File: src/rtl/vc_rr_arbiter_if.sv
// Request/grant bundle between the NoC VC buffers (master) and vc_rr_arbiter (slave).
interface vc_rr_arbiter_if #(
    parameter int NUM_VC = 8
);
    localparam int IDX_W = $clog2(NUM_VC);

    logic [NUM_VC-1:0] zastavice_in;
    logic              release_in;
    logic              ready_in;
    logic [NUM_VC-1:0] zastavice_out;
    logic              grant_valid;
    logic [IDX_W-1:0]  grant_idx;
    logic              timeout_pulse;

    modport master (
        output zastavice_in, release_in, ready_in,
        input  zastavice_out, grant_valid, grant_idx, timeout_pulse
    );

    modport slave (
        input  zastavice_in, release_in, ready_in,
        output zastavice_out, grant_valid, grant_idx, timeout_pulse
    );
endinterface

File: src/rtl/vc_rr_arbiter.sv
// Round-robin VC arbiter holding a registered one-hot grant for a whole packet.
// Optional forced revoke after MAX_HOLD grant cycles when VC_ARB_TIMEOUT_EN is defined.
module vc_rr_arbiter #(
    parameter int NUM_VC   = 8,
    parameter int MAX_HOLD = 64
) (
    input logic            clk,
    input logic            rst_n,
    vc_rr_arbiter_if.slave bus
);
    localparam int IDX_W = $clog2(NUM_VC);
    localparam logic [NUM_VC-1:0] ONE_HOT0 = {{(NUM_VC-1){1'b0}}, 1'b1};

    if ((NUM_VC < 2) || (NUM_VC > 32)) begin : g_bad_num_vc
        $error("vc_rr_arbiter: NUM_VC must be in 2..32");
    end
    if (MAX_HOLD < 2) begin : g_bad_max_hold
        $error("vc_rr_arbiter: MAX_HOLD must be >= 2");
    end

    typedef enum logic [0:0] {IDLE = 1'b0, GRANT = 1'b1} state_t;

    state_t            state_r, state_nxt_s;
    logic [NUM_VC-1:0] grant_r, grant_nxt_s;
    logic [IDX_W-1:0]  idx_r, idx_nxt_s;
    logic [IDX_W-1:0]  ptr_r, ptr_nxt_s;
    logic              valid_r, valid_nxt_s;
    logic              pulse_r, pulse_nxt_s;
    logic [IDX_W-1:0]  pick_s, idx_inc_s;
    logic              req_any_s, release_s, drop_s, expire_s, end_s;

    // First requesting VC at or after ptr, wrapping at NUM_VC (not 2**IDX_W).
    function automatic logic [IDX_W-1:0] rr_pick(input logic [NUM_VC-1:0] req,
                                                 input logic [IDX_W-1:0]  ptr);
        logic [IDX_W-1:0] sel;
        logic             found;
        int               c;
        sel   = '0;
        found = 1'b0;
        for (int k = 0; k < NUM_VC; k++) begin
            c = int'(ptr) + k;
            if (c >= NUM_VC) begin
                c = c - NUM_VC;
            end else begin
                c = c;
            end
            if (!found && req[IDX_W'(c)]) begin
                sel   = IDX_W'(c);
                found = 1'b1;
            end else begin
                sel   = sel;
            end
        end
        return sel;
    endfunction

    assign req_any_s = |bus.zastavice_in;
    assign pick_s    = rr_pick(bus.zastavice_in, ptr_r);
    assign release_s = bus.release_in & bus.ready_in;
    assign drop_s    = ~bus.zastavice_in[idx_r];
    assign idx_inc_s = (idx_r == IDX_W'(NUM_VC - 1)) ? '0 : idx_r + IDX_W'(1);
    assign end_s     = release_s | drop_s | expire_s;

`ifdef VC_ARB_TIMEOUT_EN
    localparam int HOLD_W = $clog2(MAX_HOLD);
    logic [HOLD_W-1:0] hold_cnt_r;

    assign expire_s = (state_r == GRANT) && (hold_cnt_r == HOLD_W'(MAX_HOLD - 1));

    // Hold counter: zero throughout IDLE so every grant starts counting from 0.
    always_ff @(posedge clk or negedge rst_n) begin
        if (!rst_n) begin
            hold_cnt_r <= '0;
        end else if (state_r == IDLE) begin
            hold_cnt_r <= '0;
        end else if (!expire_s) begin
            hold_cnt_r <= hold_cnt_r + HOLD_W'(1);
        end else begin
            hold_cnt_r <= hold_cnt_r;
        end
    end
`else
    assign expire_s = 1'b0;
`endif

    // State register.
    always_ff @(posedge clk or negedge rst_n) begin
        if (!rst_n) begin
            state_r <= IDLE;
        end else begin
            state_r <= state_nxt_s;
        end
    end

    // Next state: GRANT always returns through IDLE, forcing a one-cycle bubble.
    always_comb begin
        state_nxt_s = state_r;
        case (state_r)
            IDLE:    state_nxt_s = req_any_s ? GRANT : IDLE;
            GRANT:   state_nxt_s = end_s ? IDLE : GRANT;
            default: state_nxt_s = IDLE;
        endcase
    end

    // Output/next-datapath values; the grant is frozen while in GRANT.
    always_comb begin
        grant_nxt_s = grant_r;
        idx_nxt_s   = idx_r;
        valid_nxt_s = valid_r;
        ptr_nxt_s   = ptr_r;
        pulse_nxt_s = 1'b0;
        case (state_r)
            IDLE: begin
                if (req_any_s) begin
                    grant_nxt_s = ONE_HOT0 << pick_s;
                    idx_nxt_s   = pick_s;
                    valid_nxt_s = 1'b1;
                end else begin
                    grant_nxt_s = '0;
                    idx_nxt_s   = '0;
                    valid_nxt_s = 1'b0;
                end
            end
            GRANT: begin
                if (end_s) begin
                    grant_nxt_s = '0;
                    idx_nxt_s   = '0;
                    valid_nxt_s = 1'b0;
                    ptr_nxt_s   = idx_inc_s;
                    pulse_nxt_s = expire_s & ~release_s & ~drop_s;
                end else begin
                    pulse_nxt_s = 1'b0;
                end
            end
            default: begin
                grant_nxt_s = '0;
                idx_nxt_s   = '0;
                valid_nxt_s = 1'b0;
            end
        endcase
    end

    // Registered outputs and round-robin pointer.
    always_ff @(posedge clk or negedge rst_n) begin
        if (!rst_n) begin
            grant_r <= '0;
            idx_r   <= '0;
            valid_r <= 1'b0;
            ptr_r   <= '0;
            pulse_r <= 1'b0;
        end else begin
            grant_r <= grant_nxt_s;
            idx_r   <= idx_nxt_s;
            valid_r <= valid_nxt_s;
            ptr_r   <= ptr_nxt_s;
            pulse_r <= pulse_nxt_s;
        end
    end

    assign bus.zastavice_out = grant_r;
    assign bus.grant_idx     = idx_r;
    assign bus.grant_valid   = valid_r;
    assign bus.timeout_pulse = pulse_r;
endmodule
File: src/flat_wrapper.sv
// flat-port wrapper written by rule: the top's interface ports become plain ports
module vc_rr_arbiter_flat 
#(
    parameter int NUM_VC   = 8,
    parameter int MAX_HOLD = 64
)
  (clk, rst_n, bus_zastavice_in, bus_release_in, bus_ready_in, bus_zastavice_out, bus_grant_valid, bus_grant_idx, bus_timeout_pulse);
  vc_rr_arbiter_if #(.NUM_VC(NUM_VC)) bus_i ();
  input logic clk;
  input logic rst_n;
  input wire logic [$bits(bus_i.zastavice_in)-1:0] bus_zastavice_in;
  input wire logic [$bits(bus_i.release_in)-1:0] bus_release_in;
  input wire logic [$bits(bus_i.ready_in)-1:0] bus_ready_in;
  output wire logic [$bits(bus_i.zastavice_out)-1:0] bus_zastavice_out;
  output wire logic [$bits(bus_i.grant_valid)-1:0] bus_grant_valid;
  output wire logic [$bits(bus_i.grant_idx)-1:0] bus_grant_idx;
  output wire logic [$bits(bus_i.timeout_pulse)-1:0] bus_timeout_pulse;
  assign bus_i.zastavice_in = bus_zastavice_in;
  assign bus_i.release_in = bus_release_in;
  assign bus_i.ready_in = bus_ready_in;
  assign bus_zastavice_out = bus_i.zastavice_out;
  assign bus_grant_valid = bus_i.grant_valid;
  assign bus_grant_idx = bus_i.grant_idx;
  assign bus_timeout_pulse = bus_i.timeout_pulse;
  vc_rr_arbiter #(.NUM_VC(NUM_VC), .MAX_HOLD(MAX_HOLD)) u_core (.clk(clk), .rst_n(rst_n), .bus(bus_i));
endmodule
File: config.mk
export PLATFORM = ihp-sg13g2
export DESIGN_NAME = vc_rr_arbiter_flat
export DESIGN_NICKNAME = d
export VERILOG_FILES = /design/src/rtl/vc_rr_arbiter_if.sv /design/src/rtl/vc_rr_arbiter.sv /design/src/flat_wrapper.sv
export SDC_FILE = /design/constraint.sdc
export NUM_CORES = 1
export LEC_CHECK = 0
export BUFFER_PORTS_ARGS = -buffer_cell sg13g2_buf_4
export CORE_MARGIN = 24
export CORE_UTILIZATION = 55
export CTS_CLUSTER_SIZE = 6
export DETAILED_ROUTE_END_ITERATION = 8
export GPL_ROUTABILITY_DRIVEN = 0
export PLACE_DENSITY_LB_ADDON = 0.25
export SKIP_LAST_GASP = 1
export SLEW_MARGIN = 30
export SYNTH_ARGS = -nofsm -noshare
export SYNTH_HDL_FRONTEND = slang
export SYNTH_SLANG_ARGS = --single-unit
File: constraint.sdc
create_clock -name clk -period 3.6 [get_ports clk]
set_input_delay 0 -clock clk [delete_from_list [all_inputs] [get_ports clk]]
set_output_delay 0 -clock clk [all_outputs]
set_load 0.01 [all_outputs]
File: ihp-sg13g2_excerpts/config.mk
# Some lines of ihp-sg13g2/config.mk
# The design's config.mk overrides what is set with ?=.
export DONT_USE_CELLS += \
sg13g2_lgcp_1 \
sg13g2_sighold \
sg13g2_slgcp_1 \
sg13g2_dfrbp_2
export MIN_ROUTING_LAYER    ?= Metal2
export MAX_ROUTING_LAYER    ?= Metal5
File: ihp-sg13g2_excerpts/tech.lef
# Some lines of ihp-sg13g2/lef/sg13g2_tech.lef
LAYER Metal2
  TYPE ROUTING ;
  DIRECTION VERTICAL ;
  PITCH 0.48 ;
  WIDTH 0.20 ;
END Metal2
LAYER Metal3
  TYPE ROUTING ;
  DIRECTION HORIZONTAL ;
  PITCH 0.42 ;
  WIDTH 0.20 ;
END Metal3
LAYER Metal4
  TYPE ROUTING ;
  DIRECTION VERTICAL ;
  PITCH 0.48 ;
  WIDTH 0.20 ;
END Metal4
LAYER Metal5
  TYPE ROUTING ;
  DIRECTION HORIZONTAL ;
  PITCH 0.42 ;
  WIDTH 0.20 ;
END Metal5
# Some lines of ihp-sg13g2/lef/sg13g2_stdcell.lef
SITE CoreSite
  CLASS CORE ;
  SIZE 0.48 BY 3.78 ;
END CoreSite
File: ihp-sg13g2_excerpts/setRC.tcl
# Some lines of ihp-sg13g2/setRC.tcl
# kohm/um and pF/um, for estimates until the routed wires are extracted.
set_layer_rc -layer Metal2 -resistance 2.53519E-03 -capacitance 1.69121E-04
set_layer_rc -layer Metal3 -resistance 1.54329E-03 -capacitance 1.82832E-04
set_layer_rc -layer Metal4 -resistance 6.31424E-04 -capacitance 1.66454E-04
set_layer_rc -layer Metal5 -resistance 6.84051E-04 -capacitance 8.57431E-05
set_wire_rc -signal -resistance 2.07259E-03 -capacitance 1.73072E-04
set_wire_rc -clock -resistance 2.48603E-03 -capacitance 1.44812E-04
File: ihp-sg13g2_excerpts/cells.lib
/* Parts of the Liberty data used for synthesis and timing (excerpt, values as in the source). It
   holds, for a selection of cell families, the type with the most instances after synthesis of run
   1. It also covers part of the worst setup path after layout of run 1. Some of that path's arcs
   have their delay table, with only the index points near the path's slews and loads. Where several
   tables fit an arc's edges, the slowest sets its delay; tables that set no delay on this path are
   left out. Further tables are examples, with their first few index points only. Everything else is
   left out. */
/* ihp-sg13g2/lib/sg13g2_stdcell_typ_1p20V_25C.lib */
library (sg13g2_stdcell_typ_1p20V_25C) {
  delay_model : table_lookup;
  capacitive_load_unit (1,pf);
  leakage_power_unit : "1pW";
  time_unit : "1ns";
  voltage_unit : "1V";
  nom_temperature : 25;
  nom_voltage : 1.2;
  operating_conditions (sg13g2_stdcell_typ_1p20V_25C) {
    process : 1;
    temperature : 25;
    voltage : 1.2;
  }
  power_lut_template (POWER_7x7ds1) {
    variable_1 : input_transition_time;
    variable_2 : total_output_net_capacitance;
  }
  lu_table_template (TIMING_DELAY_7x7ds1) {
    variable_1 : input_net_transition;
    variable_2 : total_output_net_capacitance;
  }
  power_lut_template (passive_POWER_7x1ds1) {
    variable_1 : input_transition_time;
  }
  cell (sg13g2_a22oi_1) {
    area : 10.8486;
    pin (Y) {
      direction : "output";
      function : "!((A1*A2)+(B1*B2))";
      max_capacitance : 0.3;
      timing () {
        related_pin : "A1";
        timing_sense : negative_unate;
        timing_type : combinational;
        when : "(A2 * B1)";
        cell_fall (TIMING_DELAY_7x7ds1) {
          index_1 ("0.0186, 0.0966, 0.174");
          index_2 ("0.001, 0.0234, 0.039");
          values ( \
            "0.0444888, 0.13967, 0.203851", \
            "0.0760862, 0.181709, 0.246306", \
            "0.0964667, 0.219119, 0.286968" \
          );
        }
      }
    }
    pin (A1) {
      direction : "input";
      capacitance : 0.00310361;
      rise_capacitance : 0.00308057;
      fall_capacitance : 0.00312665;
    }
    pin (A2) {
      direction : "input";
      capacitance : 0.00309569;
      rise_capacitance : 0.00314706;
      fall_capacitance : 0.00304433;
    }
    pin (B1) {
      direction : "input";
      capacitance : 0.00303787;
      rise_capacitance : 0.00317505;
      fall_capacitance : 0.0029007;
    }
    pin (B2) {
      direction : "input";
      capacitance : 0.00301539;
      rise_capacitance : 0.00307879;
      fall_capacitance : 0.002952;
    }
  }
  cell (sg13g2_dfrbpq_1) {
    area : 48.9888;
    cell_leakage_power : 510.516;
    pin (Q) {
      direction : "output";
      function : "IQ";
      max_capacitance : 0.3;
    }
    pin (CLK) {
      direction : "input";
      capacitance : 0.00276968;
      rise_capacitance : 0.00296935;
      fall_capacitance : 0.00253673;
      internal_power () {
        rise_power (passive_POWER_7x1ds1) {
          index_1 ("0.0186, 0.0966, 0.174");
          values ( \
            "0.0110468, 0.0106605, 0.0106869" \
          );
        }
      }
    }
    pin (D) {
      direction : "input";
      capacitance : 0.00141962;
      rise_capacitance : 0.00140953;
      fall_capacitance : 0.00142972;
    }
    pin (RESET_B) {
      direction : "input";
      capacitance : 0.00508666;
      rise_capacitance : 0.00509659;
      fall_capacitance : 0.00507838;
    }
    ff (IQ,IQN) {
      clear : "RESET_B'";
      clocked_on : "CLK";
      next_state : "D";
    }
  }
  cell (sg13g2_mux4_1) {
    area : 38.1024;
    pin (X) {
      direction : "output";
      function : "(A0*(!S0*!S1))+(A1*(S0*!S1))+(A2*(!S0*S1))+(A3*(S0*S1))";
      max_capacitance : 0.3;
      timing () {
        related_pin : "S0";
        timing_sense : negative_unate;
        timing_type : combinational;
        when : "(A2 * !A3 * S1)";
        cell_fall (TIMING_DELAY_7x7ds1) {
          index_1 ("0.0966, 0.174, 0.3294");
          index_2 ("0.001, 0.0234");
          values ( \
            "0.234428, 0.315231", \
            "0.259685, 0.3404", \
            "0.296848, 0.377372" \
          );
        }
      }
    }
    pin (A0) {
      direction : "input";
      capacitance : 0.0027824;
      rise_capacitance : 0.00282588;
      fall_capacitance : 0.00273892;
    }
    pin (A1) {
      direction : "input";
      capacitance : 0.00275974;
      rise_capacitance : 0.00280055;
      fall_capacitance : 0.00271894;
    }
    pin (A2) {
      direction : "input";
      capacitance : 0.00278105;
      rise_capacitance : 0.0028228;
      fall_capacitance : 0.0027393;
    }
    pin (A3) {
      direction : "input";
      capacitance : 0.00284281;
      rise_capacitance : 0.00288339;
      fall_capacitance : 0.00280222;
    }
    pin (S0) {
      direction : "input";
      capacitance : 0.00824878;
      rise_capacitance : 0.00983066;
      fall_capacitance : 0.0066669;
    }
    pin (S1) {
      direction : "input";
      capacitance : 0.00501805;
      rise_capacitance : 0.0050733;
      fall_capacitance : 0.0049628;
    }
  }
  cell (sg13g2_nand2_1) {
    area : 7.2576;
    cell_leakage_power : 81.2456;
    pin (Y) {
      direction : "output";
      function : "!(A*B)";
      max_capacitance : 0.3;
      internal_power () {
        related_pin : "B";
        rise_power (POWER_7x7ds1) {
          index_1 ("0.0186, 0.0966, 0.174");
          index_2 ("0.001, 0.0234");
          values ( \
            "0.00191815, 0.00206323", \
            "0.00176814, 0.00192937", \
            "0.00188254, 0.00186873" \
          );
        }
      }
    }
    pin (A) {
      direction : "input";
      capacitance : 0.00288593;
      rise_capacitance : 0.00292764;
      fall_capacitance : 0.00284422;
    }
    pin (B) {
      direction : "input";
      capacitance : 0.00297812;
      rise_capacitance : 0.00309603;
      fall_capacitance : 0.0028602;
    }
  }
  cell (sg13g2_nand2b_1) {
    area : 9.072;
    pin (Y) {
      direction : "output";
      function : "!(!A_N*B)";
      max_capacitance : 0.3;
      timing () {
        related_pin : "B";
        timing_sense : negative_unate;
        timing_type : combinational;
        cell_fall (TIMING_DELAY_7x7ds1) {
          index_1 ("0.174, 0.3294");
          index_2 ("0.001, 0.0234");
          values ( \
            "0.0754259, 0.198831", \
            "0.0940075, 0.24977" \
          );
        }
      }
    }
    pin (A_N) {
      direction : "input";
      capacitance : 0.00224218;
      rise_capacitance : 0.0022721;
      fall_capacitance : 0.00221226;
    }
    pin (B) {
      direction : "input";
      capacitance : 0.00302537;
      rise_capacitance : 0.00314371;
      fall_capacitance : 0.00290704;
    }
  }
  cell (sg13g2_nor2_1) {
    area : 7.2576;
    cell_leakage_power : 82.9235;
    pin (Y) {
      direction : "output";
      function : "!(A+B)";
      max_capacitance : 0.3;
    }
    pin (A) {
      direction : "input";
      capacitance : 0.00304068;
      rise_capacitance : 0.00301218;
      fall_capacitance : 0.00306918;
    }
    pin (B) {
      direction : "input";
      capacitance : 0.00291906;
      rise_capacitance : 0.00299277;
      fall_capacitance : 0.00284534;
    }
  }
  cell (sg13g2_o21ai_1) {
    area : 9.072;
    pin (Y) {
      direction : "output";
      function : "!((A1+A2)*B1)";
      max_capacitance : 0.3;
      timing () {
        related_pin : "A1";
        timing_sense : negative_unate;
        timing_type : combinational;
        cell_rise (TIMING_DELAY_7x7ds1) {
          index_1 ("0.0186, 0.0966, 0.174");
          index_2 ("0.001, 0.0234");
          values ( \
            "0.0668415, 0.223627", \
            "0.0953483, 0.256032", \
            "0.113884, 0.283765" \
          );
        }
      }
    }
    pin (A1) {
      direction : "input";
      capacitance : 0.00337155;
      rise_capacitance : 0.00346418;
      fall_capacitance : 0.00327892;
    }
    pin (A2) {
      direction : "input";
      capacitance : 0.0033406;
      rise_capacitance : 0.00352754;
      fall_capacitance : 0.00315366;
    }
    pin (B1) {
      direction : "input";
      capacitance : 0.00320963;
      rise_capacitance : 0.00329962;
      fall_capacitance : 0.00311964;
    }
  }
  cell (sg13g2_or2_1) {
    area : 9.072;
    pin (X) {
      direction : "output";
      function : "(A+B)";
      max_capacitance : 0.3;
      timing () {
        related_pin : "A";
        timing_sense : positive_unate;
        timing_type : combinational;
        cell_fall (TIMING_DELAY_7x7ds1) {
          index_1 ("0.0186, 0.0966, 0.174");
          index_2 ("0.001, 0.0234");
          values ( \
            "0.0927283, 0.157376", \
            "0.122088, 0.187558", \
            "0.142595, 0.209748" \
          );
        }
      }
    }
    pin (A) {
      direction : "input";
      capacitance : 0.00246875;
      rise_capacitance : 0.0024593;
      fall_capacitance : 0.00247819;
    }
    pin (B) {
      direction : "input";
      capacitance : 0.00229712;
      rise_capacitance : 0.00234896;
      fall_capacitance : 0.00224527;
    }
  }
}
After elaboration in Yosys (flattened, before gate mapping)
Cells that the tools add are included.
W data, S select, Z words.
{ "word_totals": {"ff_bits": 16, "elab_cells": 122, "output_inout_bits": 13} }
{ "op_classes": {"bitwise": 4, "add_sub_neg": 16, "n_reduce_logical": 16, "mux": 61, "n_shift": 1, "eq_ne": 2, "order_cmp": 17} }
{ "ops": {"columns": ["op", "n"], "rows": [
  ["$mux W3", 19],
  ["$lt A3 B5 Y1 const B", 8],
  ["$ge A4 B4 Y1 const B", 7],
  ["$bmux W1 S3", 9],
  ["$mux W1", 27],
  ["$sub A3 B1 Y3 const B", 8],
  ["$add A3 B3 Y4 const B", 4],
  ["$mux W8", 2],
  ["$pmux W8 S2", 1],
  ["$add A3 B2 Y4 const B", 2],
  ["$reduce_or A8 Y1", 1],
  ["$shl A1 B3 Y8 const A", 1],
  ["$logic_and A1 B1 Y1", 7],
  ["$logic_not A1 Y1", 7],
  ["$pmux W3 S2", 1],
  ["$add A3 B1 Y4 const B", 1],
  ["$ge A3 B4 Y1 const B", 1],
  ["$lt A3 B4 Y1 const B", 1],
  ["$pmux W1 S2", 2],
  ["$add A3 B1 Y3 const B", 1],
  ["$eq A3 B3 Y1 const B", 1],
  ["$ne A2 B2 Y1 const B", 1],
  ["$not A1 Y1", 2],
  ["$reduce_and A2 Y1", 1],
  ["other kinds (2)", 2]
]} }

Logic depth before layout (Yosys ltp)
Gate-level depths: netlist of run 1.
{ "logic_depth": {"word_depth": 30, "ltp_mapped": 10} }

Least setup slack after synthesis of run 1
OpenSTA, ideal clock, no wires.
{ "synth_timing": {"path_type": "reg2reg", "from": "register u_core.ptr_r[0]", "to": "register u_core.grant_r[7] (netlist: u_core.bus.zastavice_out[7])", "path_slack_ns": 1.890, "stages_incl_launch_ff": 11, "setup_ns": 0.128, "arrival_ns": 1.582, "synth_period_minus_slack_ns": 1.710, "t_required_ns": 3.472, "path_cell_list": "dfrbpq_1 -> buf_16 -> mux2_1 -> buf_4 -> mux4_1 -> or4_1 -> or4_1 -> nand3_1 -> a221oi_1 -> or2_1 -> o21ai_1"} }
{ "synth_via": {"elab_chain_len": 30, "elab_cells_between_ends": 87} }
{ "synth_lines": {"columns": ["item", "line", "rtl"], "rows": [
  ["start: declaration", "vc_rr_arbiter.sv:26", "logic [IDX_W-1:0] ptr_r, ptr_nxt_s;"],
  ["start signal: assignment", "vc_rr_arbiter.sv:155", "ptr_r <= ptr_nxt_s;"],
  ["branches (longest 26 deep; another with $add A3 B1 Y4)", null, null],
  ["$mux W3 (*)", "vc_rr_arbiter.sv:47", "if (!found && req[IDX_W'(c)]) begin"],
  ["$shl A1 B3 Y8 (*)", "vc_rr_arbiter.sv:115", "grant_nxt_s = ONE_HOT0 << pick_s;"],
  ["$mux W8 (*)", "vc_rr_arbiter.sv:114", "if (req_any_s) begin"],
  ["$pmux W8 S2 (*)", "vc_rr_arbiter.sv:112", "case (state_r)"],
  ["end signal: assignment", "vc_rr_arbiter.sv:152", "grant_r <= grant_nxt_s;"],
  ["end: declaration", "vc_rr_arbiter.sv:24", "logic [NUM_VC-1:0] grant_r, grant_nxt_s;"]
]} }
Mark *: on every way between the ends. The select of a mux whose other input is x is not followed.
A chain may end at the register's enable or synchronous reset.

Worst setup path after layout of run 1
{ "layout_timing": {"from": "register u_core.ptr_r[0]", "to": "register u_core.grant_r[2] (netlist: u_core.bus.zastavice_out[2])"} }
Same word-level chain as after synthesis.

Use of the excerpt's cells after synthesis of run 1
{ "synth_cells_by_type": {"columns": ["cell", "n", "total_area_um2"], "rows": [
  ["nand2_1", 18, 130.6],
  ["dfrbpq_1", 16, 783.8],
  ["nor2_1", 15, 108.9],
  ["o21ai_1", 14, 127.0],
  ["mux4_1", 12, 457.2],
  ["a22oi_1", 8, 86.8],
  ["nand2b_1", 7, 63.5],
  ["or2_1", 4, 36.3],
  ["types not in the excerpt (20)", 80, 899.9],
  ["total", 174, 2694.1]
]} }

Slew, load and delay along the final worst setup path of run 1
Extracted parasitics: loads include the wires, and delays are computed at the effective capacitance, not at the whole load.
{ "layout_path_start": {"path_type": "reg2reg", "launch_clk_at_ns": 0.1784} }
{ "layout_arcs": {"columns": ["cell", "arc", "edge_in_out", "input_wire_delay_ns", "input_transition_ns", "fanout", "load_pF", "cell_delay_ns"], "rows": [
  ["dfrbpq_1", "CLK -> Q", "rise -> rise", 0.0000, 0.0354, 6, 0.0355, 0.2628],
  ["buf_1", "A -> X", "rise -> rise", 0.0009, 0.1492, 8, 0.0570, 0.2573],
  ["mux4_1", "S0 -> X", "rise -> fall", 0.0007, 0.2365, 2, 0.0105, 0.3087],
  ["mux2_1", "A0 -> X", "fall -> fall", 0.0001, 0.0628, 2, 0.0108, 0.1480],
  ["or2_1", "A -> X", "fall -> fall", 0.0001, 0.0566, 5, 0.0233, 0.1714],
  ["o21ai_1", "A1 -> Y", "fall -> rise", 0.0003, 0.0850, 3, 0.0133, 0.1788],
  ["a22oi_1", "A1 -> Y", "rise -> fall", 0.0001, 0.1668, 1, 0.0041, 0.1115],
  ["a22oi_1", "B1 -> Y", "fall -> rise", 0.0000, 0.0747, 5, 0.0241, 0.2190],
  ["nand2b_1", "B -> Y", "rise -> fall", 0.0004, 0.2311, 2, 0.0079, 0.1238],
  ["o21ai_1", "A1 -> Y", "fall -> rise", 0.0000, 0.0805, 1, 0.0056, 0.1226]
]} }
{ "layout_path_end": {"arrival_ns": 2.0850, "t_required_ns": 3.6388, "path_slack_ns": 1.5537} }

==> results.sh, run 1 <==
export IMPL_antenna_left=0
export IMPL_synth_ff_type="dfrbpq_1"
export IMPL_io_buffers=23
export IMPL_cts_resized=0
export IMPL_clk_pin_slew_ns=0.04
export IMPL_htree_levels=2
export IMPL_cts_root_buf="buf_4"
export IMPL_p_leak_nw=112
export IMPL_syn2layout_area_growth_pct=13.2
export IMPL_core_area_mm2=0.00447
export IMPL_synth_compound_area_share_pct=14.3
export IMPL_synthSimpleGateAreaFrac_pct=23.0
export IMPL_die_area_mm2=0.0139
export IMPL_die_height_um=118
export IMPL_vias=1424
export IMPL_finish_utilization_pct=68.2
export IMPL_avgSynthCellArea_um2=15.5
export IMPL_start_kind="register"
export IMPL_synth_most_common_cell="nand2_1"
export IMPL_grt_antenna_before_repair=0
export IMPL_cts_tree="done"
export IMPL_synth_comb_area_leader="multiplexers"
export IMPL_setup_viol=0
export IMPL_drive_above_1_share_pct=14.4
export IMPL_place_area_mm2=0.00298
export IMPL_rows=17
export IMPL_synthTopCellsByCount="18 x nand2_1, 16 x dfrbpq_1, 15 x nor2_1, 14 x o21ai_1"
export IMPL_synth_area_mux_share_pct=25.1
export IMPL_crit_path_end_kind="register"
export IMPL_antenna_diode_count=0
export IMPL_critPathKind="register to register"
export IMPL_synth_area_leader_cell="dfrbpq_1"
export IMPL_status="finished, final reports clean"
export IMPL_grt_pass1_wl_um=8760
export IMPL_final_design_area_no_fill_mm2=0.00305
export IMPL_synthCells=174
export IMPL_stdcell_count=202
export IMPL_cts_buffers=5
export IMPL_clkSinkCount=16
export IMPL_seq_area_frac_synth_pct=29.1
export IMPL_grt_usage_pct=5.47
export IMPL_crit_required_ns=3.64
export IMPL_ctsHoldBuffers=0
export IMPL_hold_path_class="primary input to register"
export IMPL_fmax_ghz=0.489
export IMPL_dpl_hpwl_um=4250
export IMPL_tns_ns=0
export IMPL_fin_crit_ns=2.05
export IMPL_rsz0062_at_grt="no"
export IMPL_overflow=0
export IMPL_synth_xor_area_share_pct=1.08
export IMPL_start_util_pct=60.2
export IMPL_syn_num_nets=186
export IMPL_cts_setup_buffers=0
export IMPL_post_route_period_util_pct=56.8
export IMPL_crit_path_max_fanout=8
export IMPL_ios=25
export IMPL_clock_latency_ns=0.18
export IMPL_ys_seq_elements=16
export IMPL_hold_viol_final=0
export IMPL_syn_area_mm2=0.00269
export IMPL_worstMarginPinSlew_ns=0.236
export IMPL_relSlewSlack_pct=90.6
export IMPL_finalNetCount=216
export IMPL_ys_types=28
export IMPL_p_per_area_mw_per_mm2=389
export IMPL_first_iter_violations=166
export IMPL_cp_arrival_ns=2.09
export IMPL_grt_pass1_vias=1367
export IMPL_drt_wirelength_per_cell_um=26.6
export IMPL_routed_wl_um=5370
export IMPL_fp_dieW_um=118
export IMPL_clock_path_buffers=2
export IMPL_finClkSkew_ns=0.00245
export IMPL_place_inst=197
export IMPL_synth_top_area_share_pct=29.1
export IMPL_vias_per_cell=7.05
export IMPL_slew_viol_final=0
export IMPL_taps=0
export IMPL_drv_fanout=0
export IMPL_ir_drop_mv=2.81
export IMPL_grt_max_degree=9
export IMPL_drc=0
export IMPL_first_pass_iters=4
export IMPL_yosysWarningCount=1
export IMPL_synthTopCellsByArea="dfrbpq_1 29%, mux4_1 17%, mux2_1 8.1%, nand2_1 4.8%, o21ai_1 4.7%"
export IMPL_drv_cap=0
[state kept, by name, indices dropped and copies added, names as in the netlist]
signal	cells
u_core.state_r	1
u_core.bus.grant_idx	3
u_core.ptr_r	3
u_core.bus.zastavice_out	8
u_core.bus.grant_valid	1
[worst paths after layout]
| check | from | endpoint | slack, ns | depth (start not counted) |
|---|---|---|---|---|
| max | u_core.ptr_r[0]$_DFFE_PN0P_ | u_core.bus.zastavice_out[2]$_DFFE_PN0P_ | 1.55 | 9 |
| min | bus_release_in | u_core.ptr_r[1]$_DFFE_PN0P_ | 0.23 | 5 |
| max reg2reg | u_core.ptr_r[0]$_DFFE_PN0P_ | u_core.bus.zastavice_out[2]$_DFFE_PN0P_ | 1.55 | 9 |
| min reg2reg | u_core.bus.zastavice_out[5]$_DFFE_PN0P_ | u_core.bus.zastavice_out[5]$_DFFE_PN0P_ | 0.29 | 2 |
| max in group asynchronous | rst_n | u_core.bus.grant_idx[0]$_DFFE_PN0P_ | 3.32 | 2 |
| min in group asynchronous | rst_n | u_core.bus.zastavice_out[7]$_DFFE_PN0P_ | 0.25 | 2 |
[stage by stage]
stage	hold WS (ns)	power [W]	setup WS, ns
finish	0.230	0.00119	1.55
CTS	0.222	0.00118	1.57
global route	0.244	0.00127	1.40
floorplan	0.0970	0.000925	1.89
global placement	0.242	0.00107	1.65
detailed placement	0.242	0.00109	1.59
[cells in the final DEF (no fill, tap or decap)]
master and count:
o21ai_1 14, buf_4 28, a21oi_1 10, nor3_1 6, nor2_1 15, nand2_1 18, and2_1 3, or2_1 4
xor2_1 2, a221oi_1 2, buf_1 13, or3_1 1, a22oi_1 8, mux4_1 12, mux2_1 12, nor3_2 1
tielo 1, nand2b_1 7, nand4_1 1, dfrbpq_1 16, a21o_1 4, nand3_1 4, nor2b_1 4, inv_1 9
or4_1 3, nor4_1 4
[worst max-delay path, stage by stage, from the launching register on]
cell and delay [ns]:
dfrbpq_1 0.26, buf_1 0.26, mux4_1 0.31, mux2_1 0.15, or2_1 0.17, o21ai_1 0.18, a22oi_1 0.11, a22oi_1 0.22
nand2b_1 0.12, o21ai_1 0.12
[area by class of cell]
cell class,count,area (um^2)
sequential,16,784
timing repair buffer,36,428
clock buffer,5,72.6
multi-input combinational,135,1710
inverter,9,49.0
fill,204,1420
tie,1,7.26
[kinds of logic after synthesis]
family / Yosys count
AO/OA/AOI/OAI: 38
XOR/XNOR: 2
buffers and inverters: 22
flip-flops: 16
multiplexers: 24
other: 1
AND/OR/NAND/NOR: 71
[report_power, final]
part           switching (W)  internal (W)
sequential         0.0000503      0.000345
combinational       0.000357      0.000343
clock              0.0000392     0.0000508
[routing by layer]
layer / part of all wire, % / routed length [um] / global-route usage (%)
Metal2: 51 / 2710 / 14.2
Metal3: 47 / 2510 / 8.35
Metal4: 2.7 / 145 / 0
Metal5: 0 / 0 / 0
(Power assumes the default switching activity.)
==> inputs of run 2 (changes only) <==
clock period = 2.1 ns   (was 3.6 ns; I/O delays follow)
==> run 2 against run 1 <==
Effect of this change:
- setup slack worse by 1.4 ns
- cell count up 0.99%
- highest routed layer unchanged
- sequential share of layout area fell by 0.12 points
- largest power group unchanged
==> results.sh, run 2 (synthesis gave the netlist of run 1 again) <==
export IMPL_tns_ns=0
export IMPL_slew_viol_final=0
export IMPL_die_area_mm2=0.0139
export IMPL_mostFrequentLayoutCell="buf_4"
export IMPL_ctsHoldBuffers=0
export IMPL_vias_per_cell=7.06
export IMPL_start_util_pct=60.2
export IMPL_worst_path_largest_cell_delay_ns=0.28
export IMPL_cts_root_buf="buf_4"
export IMPL_fmax_ghz=0.509
export IMPL_fin_crit_ns=1.97
export IMPL_clkSinkCount=16
export IMPL_crit_path_end_kind="register"
export IMPL_power_w=0.00204
export IMPL_crit_end="u_core.bus.zastavice_out[2]$_DFFE_PN0P_"
export IMPL_grt_max_degree=9
export IMPL_wl_metal4_um=232
export IMPL_io_buffers=23
export IMPL_p_per_area_mw_per_mm2=665
export IMPL_clk_pin_slew_ns=0.04
export IMPL_crit_chain="buf_1 > mux4_1 > mux2_1 > or2_1 > o21ai_1 > a22oi_1 > a22oi_1 > nand2b_1 > o21ai_1"
export IMPL_rows=17
export IMPL_grt_pass1_wl_um=8780
export IMPL_cts_tree="done"
export IMPL_finalNetCount=218
export IMPL_layout_common_cells="28 x buf_4, 18 x nand2_1, 16 x dfrbpq_1"
export IMPL_grt_usage_pct=5.47
export IMPL_cts_setup_buffers=0
export IMPL_crit_required_ns=2.14
export IMPL_post_route_period_util_pct=93.6
export IMPL_syn2layout_area_growth_pct=13.7
export IMPL_antenna_left=0
export IMPL_r2r_start="u_core.ptr_r[0]$_DFFE_PN0P_"
export IMPL_dpl_hpwl_um=4270
export IMPL_core_area_mm2=0.00447
export IMPL_antenna_diode_count=0
export IMPL_hold_path_class="primary input to asynchronous set/reset pin"
export IMPL_drv_fanout=0
export IMPL_startpoint="u_core.ptr_r[0]$_DFFE_PN0P_"
export IMPL_cts_resized=0
export IMPL_cts_buffers=5
export IMPL_drive_above_1_share_pct=14.2
export IMPL_crit_path_max_fanout=7
export IMPL_drc=0
export IMPL_fp_dieW_um=118
export IMPL_wl_metal2_um=2730
export IMPL_clock_path_buffers=2
export IMPL_rsz0062_at_grt="no"
export IMPL_slowest_stage="mux4_1"
export IMPL_reg2reg_slack_ns=0.13
export IMPL_overflow=0
export IMPL_ios=25
export IMPL_finish_utilization_pct=68.5
export IMPL_routed_wl_um=5340
export IMPL_drt_wirelength_per_cell_um=26.2
export IMPL_reg2reg_depth=9
export IMPL_grt_pass1_vias=1402
export IMPL_clock_latency_ns=0.18
export IMPL_holdWs_ns=0.0254
export IMPL_setup_viol=0
export IMPL_largest_reg_flops=8
export IMPL_taps=0
export IMPL_worstMarginPinSlew_ns=0.231
export IMPL_vias=1440
export IMPL_grt_antenna_before_repair=0
export IMPL_first_iter_violations=152
export IMPL_r2r_end="u_core.bus.zastavice_out[2]$_DFFE_PN0P_"
export IMPL_status="finished, final reports clean"
export IMPL_die_height_um=118
export IMPL_cp_arrival_ns=2.01
export IMPL_drv_cap=0
export IMPL_ir_drop_mv=3.80
export IMPL_relSlewSlack_pct=90.8
export IMPL_route_metal3_wl_um=2370
export IMPL_p_leak_nw=108
export IMPL_first_pass_iters=4
export IMPL_critPathKind="register to register"
export IMPL_htree_levels=2
export IMPL_hold_viol_final=0
export IMPL_start_kind="register"
export IMPL_finClkSkew_ns=0.00472
[run 2: per-stage QoR]
stage | worst slack (ns) | instance area, um^2 | cells
CTS | 0.171 | 3060 | 204
global placement | 0.230 | 2990 | 199
floorplan | 0.390 | 2690 | 174
detailed placement | 0.176 | 2990 | 199
finish | 0.135 | 3060 | 204
global route | 0.0156 | 3060 | 204
[run 2: area by class of cell]
class / instances / area, um^2
clock buffers: 5 / 72.6
fillers: 214 / 1410
inverters: 9 / 49.0
multi-input cells: 135 / 1710
flip-flops and latches: 16 / 784
tie cells: 1 / 7.26
repair buffers: 38 / 443
[run 2: per-layer routing]
metal | vias to the layer above | track usage [%] | part of all wire [%]
Metal5 | - | 0 | 0
Metal4 | 0 | 0.134 | 4.3
Metal3 | 68 | 8.12 | 44
Metal2 | 655 | 14.4 | 51
Metal1 | 717 | - | -
[run 2: critical path, delay by kind of cell (launching register included)]
family                 cells  cell delay [ns]
AND/OR/NAND/NOR            2             0.32
buffers and inverters      1             0.19
multiplexers               2             0.41
AO/OA/AOI/OAI              4             0.63
flip-flops                 1             0.27
[run 2: worst min-delay path by stage]
| stage | from | end | slack [ns] | cells past startpoint |
|---|---|---|---|---|
| after floorplan | rst_n | u_core.bus.grant_idx[0]$_DFFE_PN0P_ | 0.1 | 0 |
| after global placement | rst_n | u_core.bus.zastavice_out[1]$_DFFE_PN0P_ | 0.21 | 1 |
| after detailed placement | rst_n | u_core.bus.zastavice_out[1]$_DFFE_PN0P_ | 0.21 | 1 |
| after CTS | rst_n | u_core.bus.zastavice_out[1]$_DFFE_PN0P_ | 0.02 | 1 |
| after global routing | rst_n | u_core.bus.zastavice_out[2]$_DFFE_PN0P_ | 0.01 | 1 |
| final | rst_n | u_core.bus.zastavice_out[1]$_DFFE_PN0P_ | 0.03 | 1 |
[run 2: where the power goes]
part | internal, W | switching (W)
registers | 0.000592 | 0.0000866
clock network | 0.0000870 | 0.0000667
logic | 0.000593 | 0.000615
total | 0.00127 | 0.000768
